<file path="config.mk">
export PLATFORM = ihp-sg13g2
export DESIGN_NAME = rf_issue_arbiter
export DESIGN_NICKNAME = d
export VERILOG_FILES = /design/src/rtl/rf_issue_arbiter.sv
export SDC_FILE = /design/constraint.sdc
export NUM_CORES = 1
export LEC_CHECK = 0
export ABC_AREA = 1
export BUFFER_PORTS_ARGS = -buffer_cell sg13g2_buf_1
export CAP_MARGIN = 20
export CORE_MARGIN = 20
export CORE_UTILIZATION = 35
export CTS_CLUSTER_DIAMETER = 120
export CTS_CLUSTER_SIZE = 4
export DETAILED_ROUTE_END_ITERATION = 6
export SYNTH_ARGS = -nofsm -noshare
export SYNTH_HDL_FRONTEND = slang
export SYNTH_SLANG_ARGS = --single-unit
</file>
<file path="constraint.sdc">
create_clock -name CLK -period 2.3 [get_ports CLK]
set_input_delay 0.23 -clock CLK [delete_from_list [all_inputs] [get_ports CLK]]
set_output_delay 0.23 -clock CLK [all_outputs]
set_load 0.005 [all_outputs]
</file>
<file path="src/rtl/rf_issue_arbiter.sv">
// rf_issue_arbiter
//   Picks at most one eligible head per cycle from the integer issue queue (IQ)
//   or the load/store queue (LSQ), pops it, and registers the payload, valid bit
//   and memory-type bit for the single register-read stage. Arbitration is
//   weighted round-robin: a two-state preference machine plus a burst counter
//   give the preferred side up to its weight in consecutive contended grants.
//
// Ports
//   CLK                    clock, rising edge
//   RESET                  synchronous, active-low reset
//   FREEZE                 pipeline stall: no pops, all state held
//   FLUSH                  kills the output slot, resets preference (beats FREEZE)
//   IQ_empty/IQ_head_rdy   IQ occupancy and head operand readiness
//   IQ_popData             IQ head payload
//   LSQ_empty/LSQ_head_rdy LSQ occupancy and head address readiness
//   LSQ_popData            LSQ head payload
//   Mem_busy               data cache busy; LSQ ineligible
//   IQ_pop/LSQ_pop         combinational pop strobes
//   IQLSQ_popData_OUT      registered selected payload
//   Valid_Instruction_OUT  registered valid
//   Mem_Instruction_OUT    registered, 1 = payload came from LSQ
//   Pref_state             debug: 0 = PREF_IQ, 1 = PREF_LSQ
module rf_issue_arbiter #(
  parameter int DATA_WIDTH = 137,
  parameter int IQ_WEIGHT  = 2,
  parameter int LSQ_WEIGHT = 1,
  parameter int BURST_W    = 4
) (
  input  logic                  CLK,
  input  logic                  RESET,
  input  logic                  FREEZE,
  input  logic                  FLUSH,
  input  logic                  IQ_empty,
  input  logic                  IQ_head_rdy,
  input  logic [DATA_WIDTH-1:0] IQ_popData,
  input  logic                  LSQ_empty,
  input  logic                  LSQ_head_rdy,
  input  logic [DATA_WIDTH-1:0] LSQ_popData,
  input  logic                  Mem_busy,
  output logic                  IQ_pop,
  output logic                  LSQ_pop,
  output logic [DATA_WIDTH-1:0] IQLSQ_popData_OUT,
  output logic                  Valid_Instruction_OUT,
  output logic                  Mem_Instruction_OUT,
  output logic                  Pref_state
);

  typedef enum logic {
    PREF_IQ  = 1'b0,
    PREF_LSQ = 1'b1
  } pref_e;

  // Weights widened by one bit so burst+1 can be compared without overflow.
  localparam logic [BURST_W:0] IQ_W_C  = (BURST_W+1)'(IQ_WEIGHT);
  localparam logic [BURST_W:0] LSQ_W_C = (BURST_W+1)'(LSQ_WEIGHT);

  pref_e                 state_q, state_d;
  logic [BURST_W-1:0]    burst_q, burst_d;
  logic [DATA_WIDTH-1:0] data_q, data_d;
  logic                  valid_q, valid_d;
  logic                  mem_q, mem_d;

  logic             iq_el, lsq_el, go;
  logic [BURST_W:0] burst_inc;
  logic [BURST_W:0] cur_weight;

  // RESET gates the pops so nothing leaves a queue on the clearing edge.
  assign iq_el  = !IQ_empty && IQ_head_rdy;
  assign lsq_el = !LSQ_empty && LSQ_head_rdy && !Mem_busy;
  assign go     = RESET && !FREEZE && !FLUSH;

  assign burst_inc  = {1'b0, burst_q} + 1'b1;
  assign cur_weight = (state_q == PREF_IQ) ? IQ_W_C : LSQ_W_C;

  always_comb begin
    IQ_pop  = 1'b0;
    LSQ_pop = 1'b0;
    state_d = state_q;
    burst_d = burst_q;
    if (go) begin
      if (state_q == PREF_IQ) begin
        if (iq_el)       IQ_pop  = 1'b1;
        else if (lsq_el) LSQ_pop = 1'b1;
      end else begin
        if (lsq_el)      LSQ_pop = 1'b1;
        else if (iq_el)  IQ_pop  = 1'b1;
      end
      // Only contended cycles count toward the burst; the preferred side
      // always wins them, so no extra grant check is needed.
      if (iq_el && lsq_el) begin
        if (burst_inc == cur_weight) begin
          state_d = (state_q == PREF_IQ) ? PREF_LSQ : PREF_IQ;
          burst_d = '0;
        end else begin
          burst_d = burst_inc[BURST_W-1:0];
        end
      end
    end
  end

  always_comb begin
    valid_d = IQ_pop || LSQ_pop;
    mem_d   = LSQ_pop;
    data_d  = '0;
    if (IQ_pop)       data_d = IQ_popData;
    else if (LSQ_pop) data_d = LSQ_popData;
  end

  always_ff @(posedge CLK) begin
    if (!RESET) begin
      state_q <= PREF_IQ;
      burst_q <= '0;
      valid_q <= 1'b0;
      mem_q   <= 1'b0;
      data_q  <= '0;
    end else if (FLUSH) begin
      // Payload is left alone; valid=0 makes it dead.
      state_q <= PREF_IQ;
      burst_q <= '0;
      valid_q <= 1'b0;
      mem_q   <= 1'b0;
    end else if (!FREEZE) begin
      state_q <= state_d;
      burst_q <= burst_d;
      valid_q <= valid_d;
      mem_q   <= mem_d;
      data_q  <= data_d;
    end
  end

  assign IQLSQ_popData_OUT     = data_q;
  assign Valid_Instruction_OUT = valid_q;
  assign Mem_Instruction_OUT   = mem_q;
  assign Pref_state            = state_q;

endmodule

</file>
==> results.md, run 1 <==
- DRT Metal2 WL: 25,800 µm
- CP cell instances: inv_1 -> nand3_1 -> buf_1 -> nand2_1 -> inv_1 -> buf_1
- Crit share post-route: 76.9%
- CP Launch Type: flop
- Root Driver: buf_8
- Initial antenna violation count: 0
- Residual DRC count: 0
- Top_reg_cell synth: dfrbpq_1
- I/O Pins: 425
- VDD IR max: 6.19 mV
- Area post-placement: 21,000 µm²
- Initial core utilization: 35.9%
- WL Metal4: 838 µm
- Routed WL: 50,400 µm
- Post-layout net count: 2,237
- Max-cap violations: 0
- Antenna diodes: 0
- CTS tree: done
- Share of layout cells above drive strength 1: 3.46%
- Vias per cell: 5.06
- Synthesized flop and latch total: 144
- Post-CTS sizing: 0
- Slew Limit Fails: 0
- Top cells by count, synth: 278 x nand3_1, 276 x nor2b_1, 153 x nand2_1
- Worst slew margin: 77.1%
- Die Wd: 257 µm
- Area leader, netlist: dfrbpq_1
- RSZ-0062 raised after global routing: no
- Top-count cell post-synth: nand3_1
- Post-Syn Instances: 1,265
- Num CTS Buffers: 49
- Fmax: 565 MHz
- Post-CTS setup buffers: 0
- Gpl congestion: 0.610
- CP Data Required Time: 2.07 ns
- PD cells: 321 nW/µm²
- Total gr overflow: 0
- Critical path arrival: 1.54 ns
- Area contributors post-synth: dfrbpq_1 43%, nand3_1 15%, nor2b_1 15%, a21oi_1 7.8%, nand2_1 6.8%
- CP Max Fanout: 7
- Synth top area share: 42.9%
- # fillers: 2,892
- Failing checks: fanout limit
- Detailed placement HPWL: 42,800 µm
- # clock sinks: 144
- Worst-margin pin slew: 0.574 ns
- Critical path class: reg2out
- Final core utilization: 49.2%
- Sequential share of the synthesized area: 42.9%
- Min Clock Period, post-route: 1.77 ns
- Max-fanout violation count: 1
- Number of detailed-route iterations in the first pass: 4
- Leakage Power: 1530 nW
- Clock Path Buffers: 3
- Worst-Skew Late Latency: 0.37 ns
- DIE AREA: 65,900 µm²
- Routed length per placed instance: 25.6 µm
- Distinct cell type count after synthesis: 18
- Syn avg cell area: 13.0 µm²
- Run status: complete, but fails checks
- GRT Util Overall: 9.82%
- CTS HTree Levels: 5
- Clock Skew: 0.00713 ns
- Port Buf Inserts: 424
- Number of routed nets with antenna violations: 0
- # rows: 56
- Tapcell Cnt: 0
- Largest net degree at the start of global routing: 17
- Final WS setup: 0.531 ns
- Mapped Area: 16,400 µm²
- Routed vias: 9,952
- Min-Delay Path Class: in2reg
- CTS Hold Buffers Added: 0
- Cell area after layout: 22,600 µm²
- DRT iter0 DRCs: 369
- First-pass GRT wire length: 73,300 µm
- Core Footprint: 45,800 µm²
- Vias in the first global route: 10,215
- CP delay by family, top: simple AND/OR/NAND/NOR gates
- Final setup fails: 0
- Max incr delay on CP: 0.47 ns
- Element type at the critical path end: primary output
- Syn-to-layout area delta: 37.2%
- Die H: 257 µm
- Slowest-stage cell, CP: nand3_1
- Metal3 WL: 23,700 µm
- Yosys Warn Count: 1
- Setup tns final: 0 ns
- Clock-pin transition on the worst setup and hold timing paths: 0.03 ns
- Buf+Inv Stages, Crit Path: 4
- Place WS: 0.600 ns
- Final Hold Viols: 0
## power breakdown
group          switching, mW  internal, mW
Sequential            0.0464          3.55
Combinational          0.344         0.267
Clock                  0.941          2.08
Total                   1.33          5.90
## worst reg2reg max path: stages (launching register included)
cell and delay [ns]:
dfrbpq_1 0.22, inv_1 0.07, nand3_1 0.47, buf_1 0.25, buf_1 0.16, buf_1 0.13, nand3_1 0.06, nor2b_1 0.11
nor2b_1 0.04
## area by class of cell
type	instances	area (µm²)	share of cell area (%)
clock inverter	16	87.1	0.386
tie	144	1050	4.63
clock buffer	49	1500	6.67
inverter	146	795	3.52
sequential	144	7050	31.3
multi-input combinational	866	7610	33.7
timing repair buffer	603	4460	19.8
## path summary, 6_finish.rpt
| check | cells after the start | end | from | slack [ns] |
|---|---|---|---|---|
| worst min register to register | 2 | Valid_Instruction_OUT | Valid_Instruction_OUT | 0.31 |
| worst max register to register | 8 | IQLSQ_popData_OUT[60] | Pref_state | 0.67 |
| worst min-delay path | 3 | Valid_Instruction_OUT | FREEZE | 0.10 |
| worst max-delay path | 6 | LSQ_pop | Pref_state | 0.53 |
## registers in the layout (all words and copies together) (netlist names)
signal and flops:
IQLSQ_popData_OUT 137, Valid_Instruction_OUT 1, Mem_Instruction_OUT 1, burst_q 4
Pref_state 1
## metrics by stage
stage | hold WS [ns] | total power, mW | instances
3_5_place_dp | 0.298 | 4.24 | 1903
5_1_grt | 0.0776 | 7.50 | 1968
4_1_cts | 0.0715 | 7.30 | 1968
2_1_floorplan | 0.282 | 3.92 | 1408
6_report | 0.101 | 7.23 | 1968
3_3_place_gp | 0.293 | 4.23 | 1902
## layout by cell type, fill, tap and decap left out, drive strengths merged
| cell type | n |
|---|---|
| a21oi | 142 |
| buf | 652 |
| nor2 | 8 |
| nor3 | 2 |
| xnor2 | 5 |
| and2 | 1 |
| dfrbpq | 144 |
| nand2 | 154 |
| nand3 | 278 |
| nor2b | 276 |
| inv | 162 |
| tiehi | 144 |
## kinds of logic (layout without fill, tap and decap cells)
group | count (synthesis) | in the layout | share of synthesized area (%)
AND/OR/NAND/NOR | 719 | 719 | 38.0
buffers and inverters | 254 | 814 | 10.7
flip-flops | 144 | 144 | 42.9
AO/OA/AOI/OAI | 142 | 142 | 7.84
XOR/XNOR | 5 | 5 | 0.442
other | 1 | 144 | 0.0442
## metal layers
layer	vias up	part of all wire [%]	GRT usage, %
Metal1	5386	-	-
Metal2	4422	51	23.2
Metal3	142	47	16.6
Metal4	2	1.7	0.0794
Metal5	-	0.15	0.0473
Power figures use the tool's default switching activity.
==> inputs of run 2 (changes only) <==
clock period = 1.8 ns   (was 2.3 ns; I/O delays follow)
==> run 2 against run 1 <==
The run still ends with fanout limit unresolved. Via count increased by 0.24%. First-iteration DRC count is 15% higher. Cell count hardly changed. Setup slack lost 0.30 ns. Sequential power grew 28%. Utilization is essentially flat. Critical path type unchanged. Critical endpoint unchanged.
==> results.md, run 2 (synthesis gave the netlist of run 1 again) <==
- Run status: complete, but fails checks
- Failing checks: fanout limit
- RSZ-0062 raised after global routing: no
- Routed length per placed instance: 25.5 µm
- CTS HTree Levels: 5
- Detailed placement HPWL: 42,500 µm
- Num CTS Buffers: 49
- Worst-Skew Late Latency: 0.37 ns
- Post-CTS sizing: 0
- Antenna diodes: 0
- Post-layout net count: 2,238
- Clock Path Buffers: 3
- Final core utilization: 49.3%
- Die H: 257 µm
- Total gr overflow: 0
- Vias in the first global route: 10,418
- CP Data Required Time: 1.62 ns
- GRT Util Overall: 9.90%
- Port Buf Inserts: 424
- Critical path class: reg2out
- Number of routed nets with antenna violations: 0
- Largest net degree at the start of global routing: 17
- Max-fanout violation count: 1
- CP Max Fanout: 8
- Commonest non-fill, non-tap cell in the layout: buf_1
- Clock-pin transition on the worst setup and hold timing paths: 0.02 ns
- # clock sinks: 144
- First-pass GRT wire length: 74,100 µm
- Number of detailed-route iterations in the first pass: 5
- Clock Skew: 0.00422 ns
- Min Clock Period, post-route: 1.57 ns
- Share of layout cells above drive strength 1: 3.66%
- Worst slew margin: 91.0%
- CTS tree: done
- Final Hold Viols: 0
- Max-cap violations: 0
- Residual DRC count: 0
- PD cells: 410 nW/µm²
- Initial core utilization: 35.9%
- # rows: 56
- Most frequent cells in the layout: 586 x buf_1, 278 x nand3_1, 276 x nor2b_1
- DIE AREA: 65,900 µm²
- Tapcell Cnt: 0
- Element type at the critical path end: primary output
- Gpl congestion: 0.618
- I/O Pins: 425
- Routed vias: 9,976
- Min-Delay Path Class: in2reg
- Worst-margin pin slew: 0.225 ns
- Crit share post-route: 87.2%
- Syn-to-layout area delta: 37.3%
- Fmax: 637 MHz
- Setup tns final: 0 ns
- Root Driver: buf_8
- VDD IR max: 6.13 mV
- Routed WL: 50,200 µm
- CTS Hold Buffers Added: 0
- Final setup fails: 0
- Leakage Power: 1530 nW
- Max reg flops: 137
- Slew Limit Fails: 0
- Initial antenna violation count: 0
- CP Launch Type: flop
- Die Wd: 257 µm
- DRT iter0 DRCs: 423
- Core Footprint: 45,800 µm²
- Vias per cell: 5.07
- Post-CTS setup buffers: 0
- Critical path arrival: 1.39 ns
- Tightest hold margin: 0.0301 ns
-- run 2: path summary, 6_finish.rpt --
path / start / endpoint / slack (ns) / cells past startpoint
worst max-delay path: Pref_state / LSQ_pop / 0.23 / 7
worst min-delay path: FREEZE / Valid_Instruction_OUT / 0.03 / 3
worst max register to register: Pref_state / IQLSQ_popData_OUT[90] / 0.48 / 8
worst min register to register: Mem_Instruction_OUT / Mem_Instruction_OUT / 0.31 / 2
-- run 2: metal layers --
| metal | track usage, % | routed length (µm) | vias up |
|---|---|---|---|
| Metal5 | 0 | 0 | - |
| Metal4 | 0 | 974 | 0 |
| Metal3 | 16.5 | 23600 | 176 |
| Metal2 | 23.9 | 25600 | 4413 |
| Metal1 | - | - | 5387 |
-- run 2: layout make-up --
class / instances / area, µm²
Fill cell: 2862 / 23300
Inverter: 146 / 795
Timing Repair Buffer: 604 / 4480
Clock buffer: 49 / 1500
Multi-Input combinational cell: 866 / 7610
Tie cell: 144 / 1050
Clock inverter: 16 / 87.1
Sequential cell: 144 / 7050
-- run 2: critical path, cell delays in order (launching register included) --
cell and delay (ns):
dfrbpq_1 0.24, inv_1 0.08, nand3_1 0.06, buf_1 0.17, buf_1 0.21, nand2_1 0.11, inv_1 0.06, buf_1 0.09
-- run 2: through the flow --
step	power (mW)	setup WS, ns	instances	instance area [µm²]
CTS	9.32	0.180	1969	22600
global placement	5.40	0.336	1904	21000
global route	9.59	0.0810	1969	22600
detailed placement	5.41	0.309	1904	21000
floorplan	5.01	0.824	1408	17500
finish	9.25	0.230	1969	22600
-- run 2: report_power, final --
| group | total [mW] | switching (mW) | internal, mW |
|---|---|---|---|
| clock | 3.87 | 1.21 | 2.66 |
| sequential | 4.60 | 0.0580 | 4.54 |
| combinational | 0.781 | 0.441 | 0.340 |
==> inputs of run 3 (changes only) <==
==> constraint.sdc (replaced) <==
create_clock -name CLK -period 1.8 [get_ports CLK]
set_input_delay 0.18 -clock CLK [delete_from_list [all_inputs] [get_ports CLK]]
set_output_delay 0.18 -clock CLK [all_outputs]
set_load 0.02 [all_outputs]
==> run 3 against run 2 <==
The flow still finishes with violations (fanout limit). Largest cell class unchanged. Largest power group unchanged. Worst hold slack got worse by 0.00079 ns. Critical path type unchanged. Register-to-register slack about the same. Non-clock buffer count decreased by 6.
==> results.md, run 3 (synthesis gave the netlist of run 1 again) <==
- First-pass GRT wire length: 73,600 µm
- Clock-pin transition on the worst setup and hold timing paths: 0.03 ns
- Tightest hold margin: 0.0293 ns
- Routed WL: 49,900 µm
- Crit share post-route: 81.4%
- PD cells: 414 nW/µm²
- Clock Path Buffers: 3
- Initial antenna violation count: 0
- Die Wd: 257 µm
- Logic gate share of total power: 9.4%
- Clock Skew: 0.00648 ns
- Slew Limit Fails: 0
- Antenna diodes: 0
- Largest net degree at the start of global routing: 17
- VDD IR max: 5.64 mV
- Critical path arrival: 1.29 ns
- Number of routed nets with antenna violations: 0
- Critical path class: reg2out
- Post-CTS sizing: 0
- Tapcell Cnt: 0
- CP Data Required Time: 1.62 ns
- Routed vias: 9,968
- Worst-Skew Late Latency: 0.37 ns
- Vias per cell: 5.08
- Detailed placement HPWL: 42,600 µm
- Net Sw Frac: 19.2%
- DRT iter0 DRCs: 347
- Num CTS Buffers: 49
- Die H: 257 µm
- I/O Pins: 425
- Max reg flops: 137
- Total power: 9.34 mW
- Worst-margin pin slew: 0.251 ns
- Post-CTS setup buffers: 0
- Number of detailed-route iterations in the first pass: 5
- # clock sinks: 144
- CTS HTree Levels: 5
- Max-cap violations: 0
- Final core utilization: 49.2%
- Failing checks: fanout limit
- Final setup fails: 0
- Commonest non-fill, non-tap cell in the layout: buf_1
- Core Footprint: 45,800 µm²
- # fillers: 2,853
- CTS tree: done
- CP Max Fanout: 8
- Most frequent cells in the layout: 578 x buf_1, 278 x nand3_1, 276 x nor2b_1
- Reg power frac: 49.2%
- Fmax: 682 MHz
- Leakage Power: 1540 nW
- Port Buf Inserts: 424
- CP Launch Type: flop
- Final Hold Viols: 0
- GRT Util Overall: 9.80%
- P_int: 7.54 mW
- Min Clock Period, post-route: 1.47 ns
- Initial core utilization: 35.9%
- Syn-to-layout area delta: 37.3%
- Max-fanout violation count: 1
- Element type at the critical path end: primary output
- Root Driver: buf_8
- Total gr overflow: 0
- Post-layout net count: 2,232
- Min-Delay Path Class: in2reg
- RSZ-0062 raised after global routing: no
- Run status: complete, but fails checks
- Gpl congestion: 0.615
- Routed length per placed instance: 25.4 µm
- # rows: 56
- Vias in the first global route: 10,346
- DIE AREA: 65,900 µm²
- Share of layout cells above drive strength 1: 3.77%
- Setup tns final: 0 ns
- CTS Hold Buffers Added: 0
- Clock power frac: 41.4%
- Residual DRC count: 0
- Worst slew margin: 90.0%
- Net Sw Power: 1.80 mW
-- run 3: changes by cell type in the layout (fill, tap and decap cells not counted) --
cell / previous run / this run
buf_8: 36 / 37
buf_4: 3 / 6
buf_2: 12 / 10
buf_1: 586 / 578
-- run 3: area by class of cell --
type	instances	area, µm²	area share [%]
Multi-Input combinational cell	866	7610	33.7
Sequential cell	144	7050	31.3
Timing Repair Buffer	598	4470	19.8
Clock buffer	49	1500	6.67
Tie cell	144	1050	4.63
Inverter	146	795	3.52
Clock inverter	16	87.1	0.386
-- run 3: critical path: stages (launching register included) --
cell and delay, ns:
dfrbpq_1 0.23, nand3_1 0.14, buf_4 0.15, buf_1 0.15, and2_1 0.12, buf_1 0.13
-- run 3: per-stage QoR --
step | instances | setup slack [ns] | instance area, µm²
CTS | 1963 | 0.279 | 22600
global route | 1963 | 0.212 | 22600
detailed placement | 1898 | 0.311 | 21000
finish | 1963 | 0.334 | 22600
global placement | 1897 | 0.361 | 21000
floorplan | 1408 | 0.765 | 17500
-- run 3: power by group through the flow --
stage	combinational [mW]	sequential, mW	clock (mW)
floorplan	0.383	4.72	0
global placement	0.865	4.63	0
detailed placement	0.873	4.64	0
CTS	0.877	4.60	3.93
global route	0.976	4.61	4.11
finish	0.874	4.60	3.87
-- run 3: metal layers --
| metal | routed length, µm | track usage, % | vias to the layer above | share of wire (%) |
|---|---|---|---|---|
| Metal1 | - | - | 5379 | - |
| Metal2 | 25700 | 23.7 | 4429 | 52 |
| Metal3 | 23300 | 16.2 | 158 | 47 |
| Metal4 | 849 | 0 | 2 | 1.7 |
| Metal5 | 2 | 0 | - | 0.0040 |
-- run 3: worst paths after layout --
kind | startpoint | to | slack (ns) | cells past startpoint
worst max register to register | Pref_state | IQLSQ_popData_OUT[62] | 0.48 | 8
worst min register to register | Mem_Instruction_OUT | Mem_Instruction_OUT | 0.32 | 2
worst max-delay path | Pref_state | IQ_pop | 0.33 | 5
worst min-delay path | FREEZE | Mem_Instruction_OUT | 0.03 | 3
